$ cat config.mk
export PLATFORM = asap7
export DESIGN_NAME = uart_rx_flat
export DESIGN_NICKNAME = d
export VERILOG_FILES = /design/src/rtl/uart_rx_if.sv /design/src/rtl/uart_rx.sv /design/src/flat_wrapper.sv
export SDC_FILE = /design/constraint.sdc
export NUM_CORES = 1
export LEC_CHECK = 0
export BUFFER_PORTS_ARGS = -buffer_cell BUFx3_ASAP7_75t_R
export CORE_MARGIN = 2
export CORE_UTILIZATION = 64
export CORNER = BC
export CTS_BUF_LIST = BUFx8_ASAP7_75t_R BUFx16f_ASAP7_75t_R
export DETAILED_ROUTE_END_ITERATION = 10
export PLACE_DENSITY = 0.95
export SLEW_MARGIN = 15
export SYNTH_ARGS = -nofsm -noshare
export SYNTH_HDL_FRONTEND = slang
export SYNTH_SLANG_ARGS = --single-unit
$ cat constraint.sdc
# times in ps, capacitances in fF
create_clock -name clk -period 470 [get_ports clk]
set_input_delay 47 -clock clk [delete_from_list [all_inputs] [get_ports clk]]
set_output_delay 47 -clock clk [all_outputs]
set_load 2 [all_outputs]
$ cat src/rtl/uart_rx_if.sv
`default_nettype none
// ---------------------------------------------------------------------------
// uart_rx_if : load-path bus between the core and the UART receive peripheral
// Rev 1.0 - initial release
// ---------------------------------------------------------------------------
interface uart_rx_if;
  logic        rEn;
  logic        addr;
  logic [31:0] rdata;
  logic        irq;

  modport master (output rEn, output addr, input rdata, input irq);
  modport slave  (input rEn, input addr, output rdata, output irq);
endinterface
`default_nettype wire

$ cat src/rtl/uart_rx.sv
`default_nettype none
// ---------------------------------------------------------------------------
// uart_rx : 8N1 UART receiver with byte FIFO and DATA/STATUS read registers
// Optional even-parity bit when UART_RX_PARITY_EN is defined.
// Rev 1.0 - initial release
// ---------------------------------------------------------------------------
module uart_rx #(
  parameter int CLKS_PER_BIT = 16,
  parameter int FIFO_DEPTH   = 4
) (
  input  wire logic clk,
  input  wire logic rst,
  input  wire logic rx,
  uart_rx_if.slave  bus
);

  localparam int CNT_W   = $clog2(CLKS_PER_BIT);
  localparam int PTR_W   = $clog2(FIFO_DEPTH);
  localparam int OCC_W   = PTR_W + 1;
  localparam logic [CNT_W-1:0] HALF_BIT = CNT_W'(CLKS_PER_BIT / 2 - 1);
  localparam logic [CNT_W-1:0] FULL_BIT = CNT_W'(CLKS_PER_BIT - 1);
  localparam logic [OCC_W-1:0] DEPTH_C  = OCC_W'(FIFO_DEPTH);

  typedef enum logic [2:0] {
    S_IDLE      = 3'd0,
    S_START     = 3'd1,
    S_DATA      = 3'd2,
    S_STOP      = 3'd3,
`ifdef UART_RX_PARITY_EN
    S_PARITY    = 3'd5,
`endif
    S_WAIT_IDLE = 3'd4
  } state_t;

  state_t            state_q, state_d;
  logic              sync1_q, sync1_d, sync2_q, sync2_d;
  logic [CNT_W-1:0]  cnt_q, cnt_d;
  logic [2:0]        bit_q, bit_d;
  logic [7:0]        shift_q, shift_d;
  logic [PTR_W-1:0]  wr_ptr_q, wr_ptr_d, rd_ptr_q, rd_ptr_d;
  logic [OCC_W-1:0]  count_q, count_d;
  logic [7:0]        mem_q [FIFO_DEPTH];
  logic              overrun_q, overrun_d;
  logic              frame_err_q, frame_err_d;
  logic [31:0]       rdata_q, rdata_d;
  logic              irq_q, irq_d;
  logic              parity_flag;
  logic              push, push_ok, pop, full, status_rd, frame_ev, rx_s;
  logic [31:0]       status_word;

`ifdef UART_RX_PARITY_EN
  logic par_bad_q, par_bad_d, par_ev;
  logic parity_err_q, parity_err_d;
`endif

  assign rx_s    = sync2_q;
  assign sync1_d = rx;
  assign sync2_d = sync1_q;

  always_comb begin
    state_d  = state_q;
    cnt_d    = cnt_q;
    bit_d    = bit_q;
    shift_d  = shift_q;
    push     = 1'b0;
    frame_ev = 1'b0;
`ifdef UART_RX_PARITY_EN
    par_bad_d = par_bad_q;
    par_ev    = 1'b0;
`endif
    case (state_q)
      S_IDLE: begin
        cnt_d = '0;
        if (!rx_s) state_d = S_START;
      end
      S_START: begin
        if (cnt_q == HALF_BIT) begin
          cnt_d = '0;
          bit_d = '0;
`ifdef UART_RX_PARITY_EN
          par_bad_d = 1'b0;
`endif
          state_d = rx_s ? S_IDLE : S_DATA;
        end else begin
          cnt_d = cnt_q + 1'b1;
        end
      end
      S_DATA: begin
        if (cnt_q == FULL_BIT) begin
          cnt_d   = '0;
          shift_d = {rx_s, shift_q[7:1]};
          bit_d   = bit_q + 1'b1;
          if (bit_q == 3'd7) begin
`ifdef UART_RX_PARITY_EN
            state_d = S_PARITY;
`else
            state_d = S_STOP;
`endif
          end
        end else begin
          cnt_d = cnt_q + 1'b1;
        end
      end
`ifdef UART_RX_PARITY_EN
      S_PARITY: begin
        if (cnt_q == FULL_BIT) begin
          cnt_d     = '0;
          par_bad_d = ^{shift_q, rx_s};
          par_ev    = par_bad_d;
          state_d   = S_STOP;
        end else begin
          cnt_d = cnt_q + 1'b1;
        end
      end
`endif
      S_STOP: begin
        if (cnt_q == FULL_BIT) begin
          cnt_d = '0;
          if (rx_s) begin
`ifdef UART_RX_PARITY_EN
            push = !par_bad_q;
`else
            push = 1'b1;
`endif
            state_d = S_IDLE;
          end else begin
            // Line held low past the stop bit: wait for idle so a break
            // cannot start a bogus frame.
            frame_ev = 1'b1;
            state_d  = S_WAIT_IDLE;
          end
        end else begin
          cnt_d = cnt_q + 1'b1;
        end
      end
      S_WAIT_IDLE: begin
        if (rx_s) state_d = S_IDLE;
      end
      default: state_d = S_IDLE;
    endcase
  end

  // Pop is served first, so a push into a full FIFO during a pop fits.
  assign status_rd = bus.rEn && bus.addr;
  assign pop       = bus.rEn && !bus.addr && (count_q != '0);
  assign full      = (count_q == DEPTH_C);
  assign push_ok   = push && (!full || pop);

`ifdef UART_RX_PARITY_EN
  assign parity_flag  = parity_err_q;
  assign parity_err_d = (parity_err_q && !status_rd) || par_ev;
`else
  assign parity_flag  = 1'b0;
`endif

  assign status_word = {16'b0, 8'(count_q), 3'b0, parity_flag, frame_err_q,
                        overrun_q, full, (count_q != '0)};

  always_comb begin
    wr_ptr_d    = push_ok ? wr_ptr_q + 1'b1 : wr_ptr_q;
    rd_ptr_d    = pop ? rd_ptr_q + 1'b1 : rd_ptr_q;
    count_d     = count_q;
    if (push_ok && !pop) count_d = count_q + 1'b1;
    if (!push_ok && pop) count_d = count_q - 1'b1;
    overrun_d   = (overrun_q && !status_rd) || (push && !push_ok);
    frame_err_d = (frame_err_q && !status_rd) || frame_ev;
    irq_d       = (count_d != '0);
    rdata_d     = rdata_q;
    if (bus.rEn) begin
      if (bus.addr) rdata_d = status_word;
      else if (count_q != '0) rdata_d = {23'b0, 1'b1, mem_q[rd_ptr_q]};
      else rdata_d = '0;
    end
  end

  always_ff @(posedge clk) begin
    if (push_ok) mem_q[wr_ptr_q] <= shift_q;
  end

  always_ff @(posedge clk) begin
    if (!rst) begin
      state_q     <= S_IDLE;
      sync1_q     <= 1'b1;
      sync2_q     <= 1'b1;
      cnt_q       <= '0;
      bit_q       <= '0;
      shift_q     <= '0;
      wr_ptr_q    <= '0;
      rd_ptr_q    <= '0;
      count_q     <= '0;
      overrun_q   <= 1'b0;
      frame_err_q <= 1'b0;
      rdata_q     <= '0;
      irq_q       <= 1'b0;
`ifdef UART_RX_PARITY_EN
      par_bad_q    <= 1'b0;
      parity_err_q <= 1'b0;
`endif
    end else begin
      state_q     <= state_d;
      sync1_q     <= sync1_d;
      sync2_q     <= sync2_d;
      cnt_q       <= cnt_d;
      bit_q       <= bit_d;
      shift_q     <= shift_d;
      wr_ptr_q    <= wr_ptr_d;
      rd_ptr_q    <= rd_ptr_d;
      count_q     <= count_d;
      overrun_q   <= overrun_d;
      frame_err_q <= frame_err_d;
      rdata_q     <= rdata_d;
      irq_q       <= irq_d;
`ifdef UART_RX_PARITY_EN
      par_bad_q    <= par_bad_d;
      parity_err_q <= parity_err_d;
`endif
    end
  end

  assign bus.rdata = rdata_q;
  assign bus.irq   = irq_q;

endmodule
`default_nettype wire
$ cat src/flat_wrapper.sv
// flat-port wrapper written by rule: the top's interface ports become plain ports
module uart_rx_flat 
#(
  parameter int CLKS_PER_BIT = 16,
  parameter int FIFO_DEPTH   = 4
)
  (clk, rst, rx, bus_rEn, bus_addr, bus_rdata, bus_irq);
  uart_rx_if bus_i ();
  input  wire logic clk;
  input  wire logic rst;
  input  wire logic rx;
  input wire logic [$bits(bus_i.rEn)-1:0] bus_rEn;
  input wire logic [$bits(bus_i.addr)-1:0] bus_addr;
  output wire logic [$bits(bus_i.rdata)-1:0] bus_rdata;
  output wire logic [$bits(bus_i.irq)-1:0] bus_irq;
  assign bus_i.rEn = bus_rEn;
  assign bus_i.addr = bus_addr;
  assign bus_rdata = bus_i.rdata;
  assign bus_irq = bus_i.irq;
  uart_rx #(.CLKS_PER_BIT(CLKS_PER_BIT), .FIFO_DEPTH(FIFO_DEPTH)) u_core (.clk(clk), .rst(rst), .rx(rx), .bus(bus_i));
endmodule
$ cat asap7_excerpts/config.mk
# Excerpt of asap7/config.mk
# A value set with ?= is a default, which the design's own settings replace.
export DONT_USE_CELLS          = *x1p*_ASAP7* *xp*_ASAP7*
export DONT_USE_CELLS          += SDF* ICG*
export PLACE_DENSITY ?= 0.60
export MIN_ROUTING_LAYER       ?= M2
export MIN_CLK_ROUTING_LAYER   ?= M4
export MAX_ROUTING_LAYER       ?= M7
$ cat asap7_excerpts/tech.lef
# Excerpt of asap7/lef/asap7_tech_1x_201209.lef
LAYER M2
  TYPE ROUTING ;
  DIRECTION HORIZONTAL ;
  WIDTH 0.018 ;
  PITCH 0.045 0.036 ;
END M2
LAYER M3
  TYPE ROUTING ;
  DIRECTION VERTICAL ;
  PITCH 0.036 ;
  WIDTH 0.018 ;
END M3
LAYER M4
  TYPE ROUTING ;
  DIRECTION HORIZONTAL ;
  PITCH 0.048 ;
  WIDTH 0.024 ;
END M4
LAYER M5
  TYPE ROUTING ;
  DIRECTION VERTICAL ;
  PITCH 0.048 ;
  WIDTH 0.024 ;
END M5
LAYER M6
  TYPE ROUTING ;
  DIRECTION HORIZONTAL ;
  PITCH 0.064 ;
  WIDTH 0.032 ;
END M6
LAYER M7
  TYPE ROUTING ;
  DIRECTION VERTICAL ;
  PITCH 0.064 ;
  WIDTH 0.032 ;
  TYPE ROUTING ;
  DIRECTION VERTICAL ;
END M7
# Excerpt of asap7/lef/asap7sc7p5t_28_R_1x_220121a.lef
SITE asap7sc7p5t
  CLASS CORE ;
  SIZE 0.054 BY 0.270 ;
END asap7sc7p5t
$ cat asap7_excerpts/setRC.tcl
# Excerpt of asap7/setRC.tcl
# Resistance in kohm and capacitance in fF, per um of wire. Final timing uses extracted values instead.
set_layer_rc -layer M2 -resistance 4.62311E-02 -capacitance 1.84542E-01
set_layer_rc -layer M3 -resistance 3.63251E-02 -capacitance 1.53955E-01
set_layer_rc -layer M4 -resistance 2.03083E-02 -capacitance 1.89434E-01
set_layer_rc -layer M5 -resistance 1.93005E-02 -capacitance 1.71593E-01
set_layer_rc -layer M6 -resistance 1.18619E-02 -capacitance 1.76146E-01
set_layer_rc -layer M7 -resistance 1.25311E-02 -capacitance 1.47030E-01
set_wire_rc -signal -resistance 3.23151E-02 -capacitance 1.73323E-01
set_wire_rc -clock -resistance 5.13971E-02 -capacitance 1.44549E-01
$ cat asap7_excerpts/cells.lib
/* An excerpt, not the whole library; the values are those that the flow read. Cells: for some kinds
   of gate, the type with the most instances after synthesis of the first run. It also covers part
   of the worst setup path after synthesis of the first run. Some of that path's arcs have their
   delay table, with only the index points near the path's slews and loads. All files have the units
   and conditions of the first. Everything else is left out. */
/* asap7/lib/NLDM/asap7sc7p5t_INVBUF_RVT_FF_nldm_220122.lib.gz */
library (asap7sc7p5t_INVBUF_RVT_FF_nldm_211120) {
  delay_model : table_lookup;
  capacitive_load_unit (1,ff);
  leakage_power_unit : "1pW";
  time_unit : "1ps";
  voltage_unit : "1V";
  input_threshold_pct_fall : 50;
  input_threshold_pct_rise : 50;
  nom_temperature : 0;
  nom_voltage : 0.77;
  output_threshold_pct_fall : 50;
  output_threshold_pct_rise : 50;
  slew_lower_threshold_pct_fall : 10;
  slew_lower_threshold_pct_rise : 10;
  slew_upper_threshold_pct_fall : 90;
  slew_upper_threshold_pct_rise : 90;
  operating_conditions (PVT_0P77V_0C) {
    process : 1;
    temperature : 0;
    voltage : 0.77;
  }
  lu_table_template (delay_template_7x7_x1) {
    variable_1 : input_net_transition;
    variable_2 : total_output_net_capacitance;
  }
  cell (BUFx2_ASAP7_75t_R) {
    area : 0.0729;
    pin (Y) {
      direction : output;
      function : "A";
      max_capacitance : 92.16;
      timing () {
        related_pin : "A";
        timing_sense : positive_unate;
        timing_type : combinational;
        cell_rise (delay_template_7x7_x1) {
          index_1 ("5, 10");
          index_2 ("5.76, 11.52");
          values ( \
            "19.2469, 27.0069", \
            "20.7855, 28.5441" \
          );
        }
      }
    }
    pin (A) {
      direction : input;
      capacitance : 0.577042;
      rise_capacitance : 0.577042;
      fall_capacitance : 0.576706;
    }
  }
  cell (BUFx4f_ASAP7_75t_R) {
    area : 0.11664;
    pin (Y) {
      direction : output;
      function : "A";
      max_capacitance : 184.32;
      timing () {
        related_pin : "A";
        timing_sense : positive_unate;
        timing_type : combinational;
        cell_fall (delay_template_7x7_x1) {
          index_1 ("5, 10, 20");
          index_2 ("5.76, 11.52");
          values ( \
            "15.0062, 18.7808", \
            "16.6978, 20.4654", \
            "19.7144, 23.497" \
          );
        }
      }
    }
    pin (A) {
      direction : input;
      capacitance : 1.08995;
      rise_capacitance : 1.08995;
      fall_capacitance : 1.08939;
    }
  }
  cell (BUFx6f_ASAP7_75t_R) {
    area : 0.1458;
    pin (Y) {
      direction : output;
      function : "A";
      max_capacitance : 184.32;
      timing () {
        related_pin : "A";
        timing_sense : positive_unate;
        timing_type : combinational;
        cell_fall (delay_template_7x7_x1) {
          index_1 ("5, 10, 20, 40");
          index_2 ("5.76, 11.52");
          values ( \
            "13.293, 16.0337", \
            "14.9841, 17.745", \
            "18.0847, 20.795", \
            "22.59, 25.426" \
          );
        }
      }
    }
    pin (A) {
      direction : input;
      capacitance : 1.33316;
      rise_capacitance : 1.33316;
      fall_capacitance : 1.32962;
    }
  }
  cell (INVx1_ASAP7_75t_R) {
    area : 0.04374;
    leakage_power () {
      value : 32.6162;
    }
    pin (Y) {
      direction : output;
      function : "!A";
      max_capacitance : 46.08;
    }
    pin (A) {
      direction : input;
      capacitance : 0.683716;
      rise_capacitance : 0.683678;
      fall_capacitance : 0.683716;
    }
  }
  cell (INVx2_ASAP7_75t_R) {
    area : 0.05832;
    pin (Y) {
      direction : output;
      function : "!A";
      max_capacitance : 92.16;
      timing () {
        related_pin : "A";
        timing_sense : negative_unate;
        timing_type : combinational;
        cell_fall (delay_template_7x7_x1) {
          index_1 ("10, 20, 40, 80");
          index_2 ("2.88, 5.76, 11.52");
          values ( \
            "7.70026, 11.1566, 17.8942", \
            "9.84565, 14.151, 21.0103", \
            "12.6278, 18.3764, 26.9845", \
            "15.9492, 23.5895, 35.3561" \
          );
        }
      }
    }
    pin (A) {
      direction : input;
      capacitance : 1.32045;
      rise_capacitance : 1.31949;
      fall_capacitance : 1.32045;
    }
  }
}
/* asap7/lib/NLDM/asap7sc7p5t_OA_RVT_FF_nldm_211120.lib.gz */
library (asap7sc7p5t_OA_RVT_FF_nldm_211120) {
  lu_table_template (delay_template_7x7_x1) {
    variable_1 : input_net_transition;
    variable_2 : total_output_net_capacitance;
  }
  cell (OA211x2_ASAP7_75t_R) {
    area : 0.11664;
    pin (Y) {
      direction : output;
      function : "(A1 * B * C) + (A2 * B * C)";
      max_capacitance : 92.16;
      timing () {
        related_pin : "A1";
        timing_sense : positive_unate;
        timing_type : combinational;
        cell_fall (delay_template_7x7_x1) {
          index_1 ("10, 20");
          index_2 ("1.44, 2.88");
          values ( \
            "23.382, 26.1797", \
            "25.5373, 28.3181" \
          );
        }
      }
    }
    pin (A1) {
      direction : input;
      capacitance : 0.541166;
      rise_capacitance : 0.536639;
      fall_capacitance : 0.541166;
    }
    pin (A2) {
      direction : input;
      capacitance : 0.570419;
      rise_capacitance : 0.570067;
      fall_capacitance : 0.570419;
    }
    pin (B) {
      direction : input;
      capacitance : 0.437017;
      rise_capacitance : 0.437017;
      fall_capacitance : 0.430291;
    }
    pin (C) {
      direction : input;
      capacitance : 0.447261;
      rise_capacitance : 0.447261;
      fall_capacitance : 0.439142;
    }
  }
  cell (OA21x2_ASAP7_75t_R) {
    area : 0.10206;
    leakage_power () {
      value : 118.393;
    }
    pin (Y) {
      direction : output;
      function : "(A1 * B) + (A2 * B)";
      max_capacitance : 92.16;
    }
    pin (A1) {
      direction : input;
      capacitance : 0.618357;
      rise_capacitance : 0.61012;
      fall_capacitance : 0.618357;
    }
    pin (A2) {
      direction : input;
      capacitance : 0.64849;
      rise_capacitance : 0.64849;
      fall_capacitance : 0.648421;
    }
    pin (B) {
      direction : input;
      capacitance : 0.636321;
      rise_capacitance : 0.636321;
      fall_capacitance : 0.629252;
    }
  }
}
/* asap7/lib/NLDM/asap7sc7p5t_SIMPLE_RVT_FF_nldm_211120.lib.gz */
library (asap7sc7p5t_SIMPLE_RVT_FF_nldm_250407) {
  lu_table_template (delay_template_7x7) {
    variable_1 : input_net_transition;
    variable_2 : total_output_net_capacitance;
  }
  cell (NAND2x1_ASAP7_75t_R) {
    area : 0.08748;
    cell_leakage_power : 73.0228;
    leakage_power () {
      value : 73.0228;
    }
    pin (Y) {
      direction : output;
      function : "(!A) + (!B)";
      max_capacitance : 46.08;
      timing () {
        related_pin : "B";
        timing_sense : negative_unate;
        timing_type : combinational;
        cell_rise (delay_template_7x7) {
          index_1 ("5, 10");
          index_2 ("0.72, 1.44");
          values ( \
            "6.22961, 8.31209", \
            "7.80387, 9.91639" \
          );
        }
      }
    }
    pin (A) {
      direction : input;
      capacitance : 1.07898;
      rise_capacitance : 1.07898;
      fall_capacitance : 1.04531;
    }
    pin (B) {
      direction : input;
      capacitance : 1.08055;
      rise_capacitance : 1.07894;
      fall_capacitance : 1.08055;
    }
  }
  cell (OR4x1_ASAP7_75t_R) {
    area : 0.10206;
    pin (Y) {
      direction : output;
      function : "(A) + (B) + (C) + (D)";
      max_capacitance : 46.08;
      timing () {
        related_pin : "C";
        timing_sense : positive_unate;
        timing_type : combinational;
        cell_fall (delay_template_7x7) {
          index_1 ("5, 10, 20");
          index_2 ("0.72, 1.44");
          values ( \
            "25.011, 27.8934", \
            "25.9044, 28.7735", \
            "27.6714, 30.5369" \
          );
        }
      }
    }
    pin (A) {
      direction : input;
      capacitance : 0.65693;
      rise_capacitance : 0.65693;
      fall_capacitance : 0.65538;
    }
    pin (B) {
      direction : input;
      capacitance : 0.613645;
      rise_capacitance : 0.602144;
      fall_capacitance : 0.613645;
    }
    pin (C) {
      direction : input;
      capacitance : 0.612334;
      rise_capacitance : 0.599666;
      fall_capacitance : 0.612334;
    }
    pin (D) {
      direction : input;
      capacitance : 0.630443;
      rise_capacitance : 0.61667;
      fall_capacitance : 0.630443;
    }
  }
}
/* asap7/lib/NLDM/asap7sc7p5t_SEQ_RVT_FF_nldm_220123.lib */
library (asap7sc7p5t_SEQ_RVT_FF_nldm_220123) {
  cell (DFFHQNx1_ASAP7_75t_R) {
    area : 0.2916;
    leakage_power () {
      value : 150.698;
    }
    pin (QN) {
      direction : output;
      function : "IQN";
      max_capacitance : 46.08;
    }
    pin (CLK) {
      direction : input;
      capacitance : 0.52201;
      rise_capacitance : 0.517449;
      fall_capacitance : 0.52201;
    }
    pin (D) {
      direction : input;
      capacitance : 0.62135;
      rise_capacitance : 0.62135;
      fall_capacitance : 0.619256;
    }
    ff (IQN,IQNN) {
      clocked_on : "CLK";
      next_state : "!D";
    }
  }
}
# After elaboration in Yosys (flattened, before gate mapping)
# Memory sizes are Yosys's and may differ from the RTL's. A register that Yosys moved wholly into a read port is not among the register bits.
# Cells that the tools add are included.
# totals
ramBits,32
inputBits,5
word_cells,89
regBits,62
mem_count,1
output_inout_bits,33
# classes
n_reduce_logical,26
eq_ne,14
n_mux,29
addsub,6
# memory_table
memory,words,width,read_ports,rd_clocked_by_memory_dff,wr,line,text
u_core.mem_q,4,8,1,1,1,uart_rx.sv:42,logic [7:0] mem_q [FIFO_DEPTH];
# ops
op,n
3-bit two-way mux,11
32-bit two-way mux,1
3-bit one-hot mux with 5 select lines,1
4-bit one-hot mux with 3 select lines,1
"2-bit by 1-bit != test with 1-bit output, second input constant",5
"3-bit == test, second input constant",3
1-bit logical AND,9
9-bit two-way mux,1
3-bit nonzero test,3
1-bit two-way mux,8
4-bit two-way mux,2
"3-bit by 1-bit adder with 3-bit output, second input constant",2
"3-bit by 2-bit == test with 1-bit output, second input constant",2
2-bit two-way mux,3
3-bit one-hot mux with 2 select lines,1
6-bit AND reduction,1
1-bit logical NOT,5
"2-bit by 1-bit adder with 2-bit output, second input constant",2
"4-bit by 1-bit adder with 4-bit output, second input constant",1
"4-bit by 3-bit == test with 1-bit output, second input constant",1
"4-bit == test, second input constant",1
"3-bit by 1-bit == test with 1-bit output, second input constant",1
3-bit logical NOT,1
1-bit logical OR,3
other kinds (6),6

# Longest topological paths before layout
# Gate-level depths: netlist of the first run.
# depth
ltp_word,9
mapped_depth,9
depth_no_buf,5

# Least setup slack after synthesis of the first run
# Ideal clock, no wire load.
# synth_path
path_kind,input to register
from,in bus_rEn
to,mem u_core.mem_q[3][6]
path_buffers,4
required_time_ps,454.9
setup_time_ps,15.1
arrival_time_ps,202.4
path_stages,9
slack_ps,252.6
cell_sequence,BUFx2 INVx2 OA211x2 BUFx4f OR4x1 BUFx6f BUFx12f NAND2x1 OA21x2
# synth_between
elab_chain_cells,6
# synth_rtl
element,line,text
start: declaration,flat_wrapper.sv:12,input wire logic [$bits(bus_i.rEn)-1:0] bus_rEn;
1-bit logical AND (2 in series),uart_rx.sv:145,assign pop = bus.rEn && !bus.addr && (count_q != '0);
1-bit logical OR,uart_rx.sv:147,assign push_ok = push && (!full || pop);
1-bit logical AND,uart_rx.sv:147,
1-bit two-way mux,uart_rx.sv:177,if (push_ok) mem_q[wr_ptr_q] <= shift_q;
1-bit two-way mux (implied by the code),uart_rx.sv:177,
end: declaration,uart_rx.sv:42,
# Every way passes these cells.

# Final worst setup path of the first run
# layout_path
from,reg u_core.cnt_q[0]
to,mem u_core.mem_q[3][1]
# layout_between
elab_chain_cells,6
# layout_rtl
element,line,text
start: declaration,uart_rx.sv:37,"logic [CNT_W-1:0] cnt_q, cnt_d;"
start signal: assignment,uart_rx.sv:203,cnt_q <= cnt_d;
4-bit == test,uart_rx.sv:117,if (cnt_q == FULL_BIT) begin
1-bit two-way mux,uart_rx.sv:117,
1-bit two-way mux,uart_rx.sv:71,case (state_q)
1-bit logical AND,uart_rx.sv:147,
1-bit two-way mux,uart_rx.sv:177,
1-bit two-way mux (implied by the code),uart_rx.sv:177,
# Every way passes these cells.

# Use of the excerpt's cells after synthesis of the first run
# synth_cells_by_type
lib_cell,n,area_um2
DFFHQNx1,75,21.870
NAND2x1,62,5.424
OA21x2,57,5.817
INVx1,53,2.318
BUFx2,37,2.697
OA211x2,34,3.966
OR4x1,7,0.714
BUFx6f,5,0.729
BUFx4f,2,0.233
INVx2,1,0.058
types not in the excerpt (25),91,10.060
total,424,53.888

# Slew, load and delay along the worst setup path after synthesis of the first run
# Ideal clock, no wire load.
# synth_path_start
path_kind,input to register
input_arrival_ps,47.0
# synth_arcs
lib_cell,arc,edges,input_transition_ps,fanout,load_fF,arc_delay_ps,t_out_ps
BUFx2,A to Y,rise to rise,0.0,8,6.04,18.1,65.1
INVx2,A to Y,rise to fall,20.8,7,4.38,12.2,77.3
OA211x2,A1 to Y,fall to fall,15.2,1,1.09,23.8,101.1
BUFx4f,A to Y,fall to fall,10.4,8,6.16,17.1,118.2
OR4x1,C to Y,fall to fall,11.0,1,1.33,28.5,146.7
BUFx6f,A to Y,fall to fall,13.3,8,10.16,18.1,164.8
BUFx12f,A to Y,fall to fall,12.1,10,6.87,14.8,179.7
NAND2x1,B to Y,fall to rise,7.1,1,0.64,6.7,186.3
OA21x2,B to Y,rise to rise,12.0,1,0.62,16.1,202.4
# synth_capture
arrival_time_ps,202.4
required_time_ps,454.9
slack_ps,252.6

==> results of run 1 <==
==> critical path, stage by stage, from the launching register on <==
cell and delay, ps:
DFFHQNx1 49, OR4x1 33, OR5x1 65, OR4x1 76, NAND2x1 23, OA21x2 18
==> where the power goes <==
group | switching [mW] | internal (mW)
clock | 0.0947 | 0.129
sequential | 0.00612 | 0.246
combinational | 0.0235 | 0.0176
total | 0.124 | 0.393
==> through the flow <==
stage	cells	worst slack, ps
after floorplan	444	252.6
after global placement	476	200.1
after detailed placement	476	195.6
after CTS	492	195.9
after global routing	492	185.4
final	492	193.3
==> placed cells by master (no fill, tap or decap), types with 3 or more instances in the layout <==
cell / Yosys / final
AND4x1: 3 / 3
AND3x1: 12 / 12
OR3x1: 11 / 11
OR2x2: 3 / 3
NOR3x1: 4 / 4
NAND2x1: 62 / 62
INVx2: 1 / 4
BUFx8: 0 / 9
BUFx3: 2 / 16
NOR2x1: 10 / 10
INVx1: 53 / 53
AO21x1: 9 / 9
OR4x1: 7 / 7
XOR2x2: 3 / 3
OA21x2: 57 / 57
AND2x2: 8 / 8
TIELOx1: 1 / 21
DFFHQNx1: 75 / 75
OAI21x1: 5 / 5
OA211x2: 34 / 34
AO32x1: 3 / 3
==> how the worst min path moves through the flow <==
| stage | from | endpoint | slack [ps] |
|---|---|---|---|
| floorplan | u_core.sync1_q | u_core.rx_s | 30 |
| global placement | u_core.sync1_q | u_core.rx_s | 31 |
| detailed placement | u_core.sync1_q | u_core.rx_s | 31 |
| CTS | rx | u_core.sync1_q | 18 |
| global route | rx | u_core.sync1_q | 18 |
| finish | rx | u_core.sync1_q | 19 |
==> state kept, by name, summed over array words and instances, names as in the netlist, named ones only <==
signal              flops
u_core.frame_err_q      1
u_core.mem_q           32
u_core.shift_q          8
u_core.bit_q            3
u_core.overrun_q        1
u_core.rx_s             1
u_core.sync1_q          1
u_core.rd_ptr_q         2
u_core.cnt_q            4
u_core.count_q          3
u_core.state_q          3
u_core.wr_ptr_q         2
u_core.bus.rdata       11
u_core.bus.irq          1
==> logic make-up after synthesis <==
kind of cell	share of synthesized area [%]
XOR/XNOR	1.190
AND/OR/NAND/NOR	21.73
AO/OA/AOI/OAI	22.78
other	0.08117
buffers and inverters	13.64
flip-flops	40.58
==> cells in the mapped netlist, drive strengths merged (2+ instances only) <==
| cell | number | area share, % |
|---|---|---|
| OA21 | 57 | 11 |
| AND4 | 4 | 0.78 |
| NOR2 | 10 | 1.6 |
| OR4 | 7 | 1.3 |
| BUF | 50 | 9.1 |
| AOI21 | 2 | 0.43 |
| OA211 | 34 | 7.4 |
| AO32 | 3 | 0.65 |
| OR5 | 2 | 0.43 |
| OR3 | 11 | 1.8 |
| OR2 | 3 | 0.49 |
| OAI21 | 5 | 1.1 |
| AND2 | 9 | 1.6 |
| NAND2 | 62 | 10 |
| AND3 | 12 | 1.9 |
| AO21 | 9 | 1.5 |
| XOR2 | 3 | 0.89 |
| DFFHQN | 75 | 41 |
| NOR3 | 4 | 1.2 |
| INV | 55 | 4.6 |
==> cell type report <==
type | instances | area [µm²] | area share [%]
repair buffers | 16 | 1.400 | 2.510
multi-input cells | 243 | 24.63 | 44.16
clock inverters | 5 | 0.3499 | 0.6275
inverters | 55 | 2.464 | 4.418
clock buffers | 11 | 2.216 | 3.974
well taps | 66 | 1.925 | 3.451
flip-flops and latches | 75 | 21.87 | 39.22
tie cells | 21 | 0.9185 | 1.647
==> per-layer routing <==
| metal | wire length [µm] | vias up |
|---|---|---|
| M7 | 0 | - |
| M6 | 0 | 0 |
| M5 | 26 | 0 |
| M4 | 73 | 30 |
| M3 | 435 | 178 |
| M2 | 346 | 1839 |
| M1 | - | 1358 |
==> flow_summary.json, run 1 <==
{
  "outcome": "completed",
  "synth_seq_cells": 75,
  "critPathKind": "reg -> reg",
  "leakagePower_nw": 36.85,
  "post-route-util_pct": 68.99,
  "die_area_um2": 173.6,
  "critPathMaxFanout": 17,
  "rsz0062_at_grt": "no",
  "max_freq_mhz": 3614,
  "clock_sinks": 75,
  "nNetsFinal": 426,
  "ios": 38,
  "cts_max_level": 3,
  "start_util_pct": 66.67,
  "finalCritPeriodShare_pct": 58.87,
  "grt_pass1_vias": 3043,
  "holdWs_ps": 18.65,
  "fin_setup_tns_ps": 0,
  "holdBufCountCts": 0,
  "cts_resized": 0,
  "reg2reg_slack_ps": 193,
  "antenna_cells": 0,
  "peakVddDrop_mv": 3.119,
  "grt_max_degree": 43,
  "ys_types": 35,
  "grt_overflow": 0,
  "dr.pass1.iters": 3,
  "r2r_cells": 5,
  "synth-seq-area-share_pct": 40.58,
  "finClkSkew_ps": 3.215,
  "finalSetupViolCount": 0,
  "cts_tree": "built",
  "use_m2_pct": 14.24,
  "drt_wl_total_um": 882,
  "powerDensity_nw_per_um2": 9283,
  "io_buffers": 16,
  "r2r_end": "u_core.mem_q[3][1]",
  "synthCells": 424,
  "drive_above_1_share_pct": 33.57,
  "core_um2": 80.83,
  "synthArstFlopShare_pct": 0,
  "num_vias": 3405,
  "cp.required_ps": 503,
  "final_hold_viol_count": 0,
  "clockRootBuffer": "BUFx8",
  "drv_slew": 0,
  "startpoint": "u_core.cnt_q[0]",
  "tightestPinTransition_ps": 191.6,
  "post_cts.repair.setup_buffers": 0,
  "yosysWarnings": 1,
  "cts_buffers": 9,
  "place_congestion": 0.5390,
  "min_period_ps": 276.7,
  "grt_usage_pct": 6.209,
  "dr.first_iter.drc_count": 69,
  "num-fill-cells": 355,
  "startpoint_type": "flip-flop",
  "end_kind": "flip-flop",
  "synthFlopType": "DFFHQNx1",
  "clkTransAtPathRegs_ps": 13,
  "netlist_area_um2": 53.89,
  "ant_nets": 0,
  "total_power_uw": 517.7,
  "drc": 0,
  "slew_headroom_pct": 40.14,
  "m3_usage_pct": 12.20,
  "areaGrowthSynthToFinish_pct": 3.490,
  "synth.avg_cell_area_um2": 0.1271,
  "dp_hpwl_um": 603.2,
  "final_cell_area_um2": 55.77,
  "drt-wirelength-per-cell_um": 1.793,
  "grtUsagem4_pct": 1.679,
  "row_count": 33,
  "r2r-start": "u_core.cnt_q[0]",
  "busiest_layer": "M2",
  "fp.dieW_um": 13.18,
  "maxCapViolCount": 0,
  "worstPathArrival_ps": 310,
  "cts_max_path_buffers": 2,
  "insertion_delay_ps": 42,
  "place_area_um2": 53.20,
  "die_h_um": 13.18,
  "hold_path_class": "in -> reg",
  "vias_per_cell": 6.921,
  "hold_depth": 2,
  "grt_pass1_wl_um": 1458,
  "cp-endpoint": "u_core.mem_q[3][1]"
}
(Power assumes the default switching activity.)
==> run 2, diff against run 1 <==
--- a/config.mk
+++ b/config.mk
@@ -7,11 +7,11 @@
 export LEC_CHECK = 0
 export BUFFER_PORTS_ARGS = -buffer_cell BUFx3_ASAP7_75t_R
 export CORE_MARGIN = 2
-export CORE_UTILIZATION = 64
+export CORE_UTILIZATION = 59
 export CORNER = BC
 export CTS_BUF_LIST = BUFx8_ASAP7_75t_R BUFx16f_ASAP7_75t_R
 export DETAILED_ROUTE_END_ITERATION = 10
-export PLACE_DENSITY = 0.95
+export PLACE_DENSITY = 0.9
 export SLEW_MARGIN = 15
 export SYNTH_ARGS = -nofsm -noshare
 export SYNTH_HDL_FRONTEND = slang
==> constraint.sdc (replaced) <==
# times in ps, capacitances in fF
create_clock -name clk -period 260 [get_ports clk]
set_input_delay 26 -clock clk [delete_from_list [all_inputs] [get_ports clk]]
set_output_delay 26 -clock clk [all_outputs]
set_load 2 [all_outputs]
==> run 2 against run 1 <==
Total power increased by 88%. Register-to-register slack worse by 160 ps. Sequential share of layout area decreased by 0.74 points. Largest power group unchanged. Sequential power up 80%. Utilization shrank 3.8 points. Die area up 5.9%. Non-clock buffer count rose by 9. Clock power grew 96%. First-iteration DRC count is 26% higher. Critical endpoint is now u_core.mem_q[3][6]. Final cell count rose by 2.2%.
==> flow_summary.json, run 2 (same netlist as run 1, synthesis figures left out) <==
{
  "num_vias": 3386,
  "tightestPinTransition_ps": 107.2,
  "grt_overflow": 0,
  "place_congestion": 0.5454,
  "place_ws_ps": 36.75,
  "finalCritPeriodShare_pct": 85.33,
  "peakVddDrop_mv": 5.788,
  "drt-wirelength-per-cell_um": 1.748,
  "grt_pass1_vias": 3207,
  "clock_sinks": 75,
  "finClkSkew_ps": 3.589,
  "post_cts.repair.setup_buffers": 0,
  "worstPathArrival_ps": 256,
  "insertion_delay_ps": 42,
  "ant_nets": 0,
  "cts_buffers": 9,
  "maxCapViolCount": 0,
  "final_cell_mix": "75 x DFFHQNx1, 62 x NAND2x1, 57 x OA21x2, 54 x INVx1, 34 x OA211x2",
  "ios": 38,
  "min_period_ps": 221.9,
  "total_power_uw": 971.1,
  "r2r-start": "u_core.cnt_q[0]",
  "die_h_um": 13.56,
  "outcome": "completed",
  "dr.pass1.iters": 5,
  "vias_per_cell": 6.732,
  "setup_ws_ps": 38.13,
  "clockRootBuffer": "BUFx8",
  "startpoint": "u_core.cnt_q[0]",
  "cts_max_path_buffers": 2,
  "regMostFlops": "u_core.mem_q",
  "grt_usage_pct": 5.992,
  "areaGrowthSynthToFinish_pct": 5.492,
  "fp.dieW_um": 13.56,
  "antenna_cells": 0,
  "nNetsFinal": 435,
  "cp.required_ps": 294,
  "min_from": "rx",
  "drv_slew": 0,
  "cts_resized": 0,
  "powerDensity_nw_per_um2": 17080,
  "finalSetupViolCount": 0,
  "start_util_pct": 61.76,
  "row_count": 34,
  "drive_above_1_share_pct": 34.71,
  "fin_setup_tns_ps": 0,
  "drc": 0,
  "rsz0062_at_grt": "no",
  "final_hold_viol_count": 0,
  "die_area_um2": 183.8,
  "slew_headroom_pct": 66.50,
  "grt_max_degree": 43,
  "cts_tree": "built",
  "grt_pass1_wl_um": 1468,
  "dp_hpwl_um": 613.6,
  "hold_path_class": "in -> reg",
  "core_um2": 87.25,
  "leakagePower_nw": 38.42,
  "critPathKind": "reg -> reg",
  "critPathMaxFanout": 17,
  "largest_reg_flops": 32,
  "dr.first_iter.drc_count": 87,
  "end_kind": "flip-flop",
  "io_buffers": 16,
  "max_freq_mhz": 4507,
  "holdBufCountCts": 1,
  "final_common_cell": "DFFHQNx1",
  "startpoint_type": "flip-flop",
  "drt_wl_total_um": 879,
  "clkTransAtPathRegs_ps": 15,
  "cts_max_level": 3
}
run 2: metal layers:
metal  routed length (µm)  global-route usage, %
M7                      0                      0
M6                      0                      0
M5                     22                  1.610
M4                     81                  2.272
M3                    437                  12.27
M2                    339                  12.90
run 2: worst max-delay path, cell delays in order, from the launching register on:
cell and delay (ps):
DFFHQNx1 49, OR4x1 32, OR5x1 44, OR4x1 30, BUFx3 26, NAND2x1 13
OA21x2 17
run 2: area by class of cell:
class | instances | area (µm²)
Tap cell | 68 | 1.983
Clock inverter | 4 | 0.2770
Inverter | 55 | 2.464
Clock buffer | 12 | 2.537
Sequential cell | 75 | 21.87
Timing Repair Buffer | 25 | 2.172
Tie cell | 21 | 0.9185
Multi-Input combinational cell | 243 | 24.63
Fill cell | 392 | 30.40
run 2: final timing paths:
kind,endpoint,slack [ps],depth (start not counted)
worst max-delay path,u_core.mem_q[3][6],38,6
worst min-delay path,u_core.sync1_q,8,3
worst max register to register,u_core.mem_q[3][6],38,6
worst min register to register,u_core.rx_s,31,1
run 2: through the flow:
step	std cells	instance area [µm²]	hold slack, ps	utilization, %
CTS	503	56.85	9.651	65.16
global route	503	56.85	9.199	65.16
detailed placement	486	53.96	30.91	61.85
global placement	486	53.96	30.78	61.85
floorplan	444	54.76	30.38	-
finish	503	56.85	8.485	65.16
run 2: power breakdown:
part / switching [mW] / internal, mW / leakage, nW
sequential: 0.0108 / 0.445 / 12.3
combinational: 0.0422 / 0.0321 / 23.6
clock: 0.174 / 0.267 / 2.53
total: 0.227 / 0.744 / 38.4
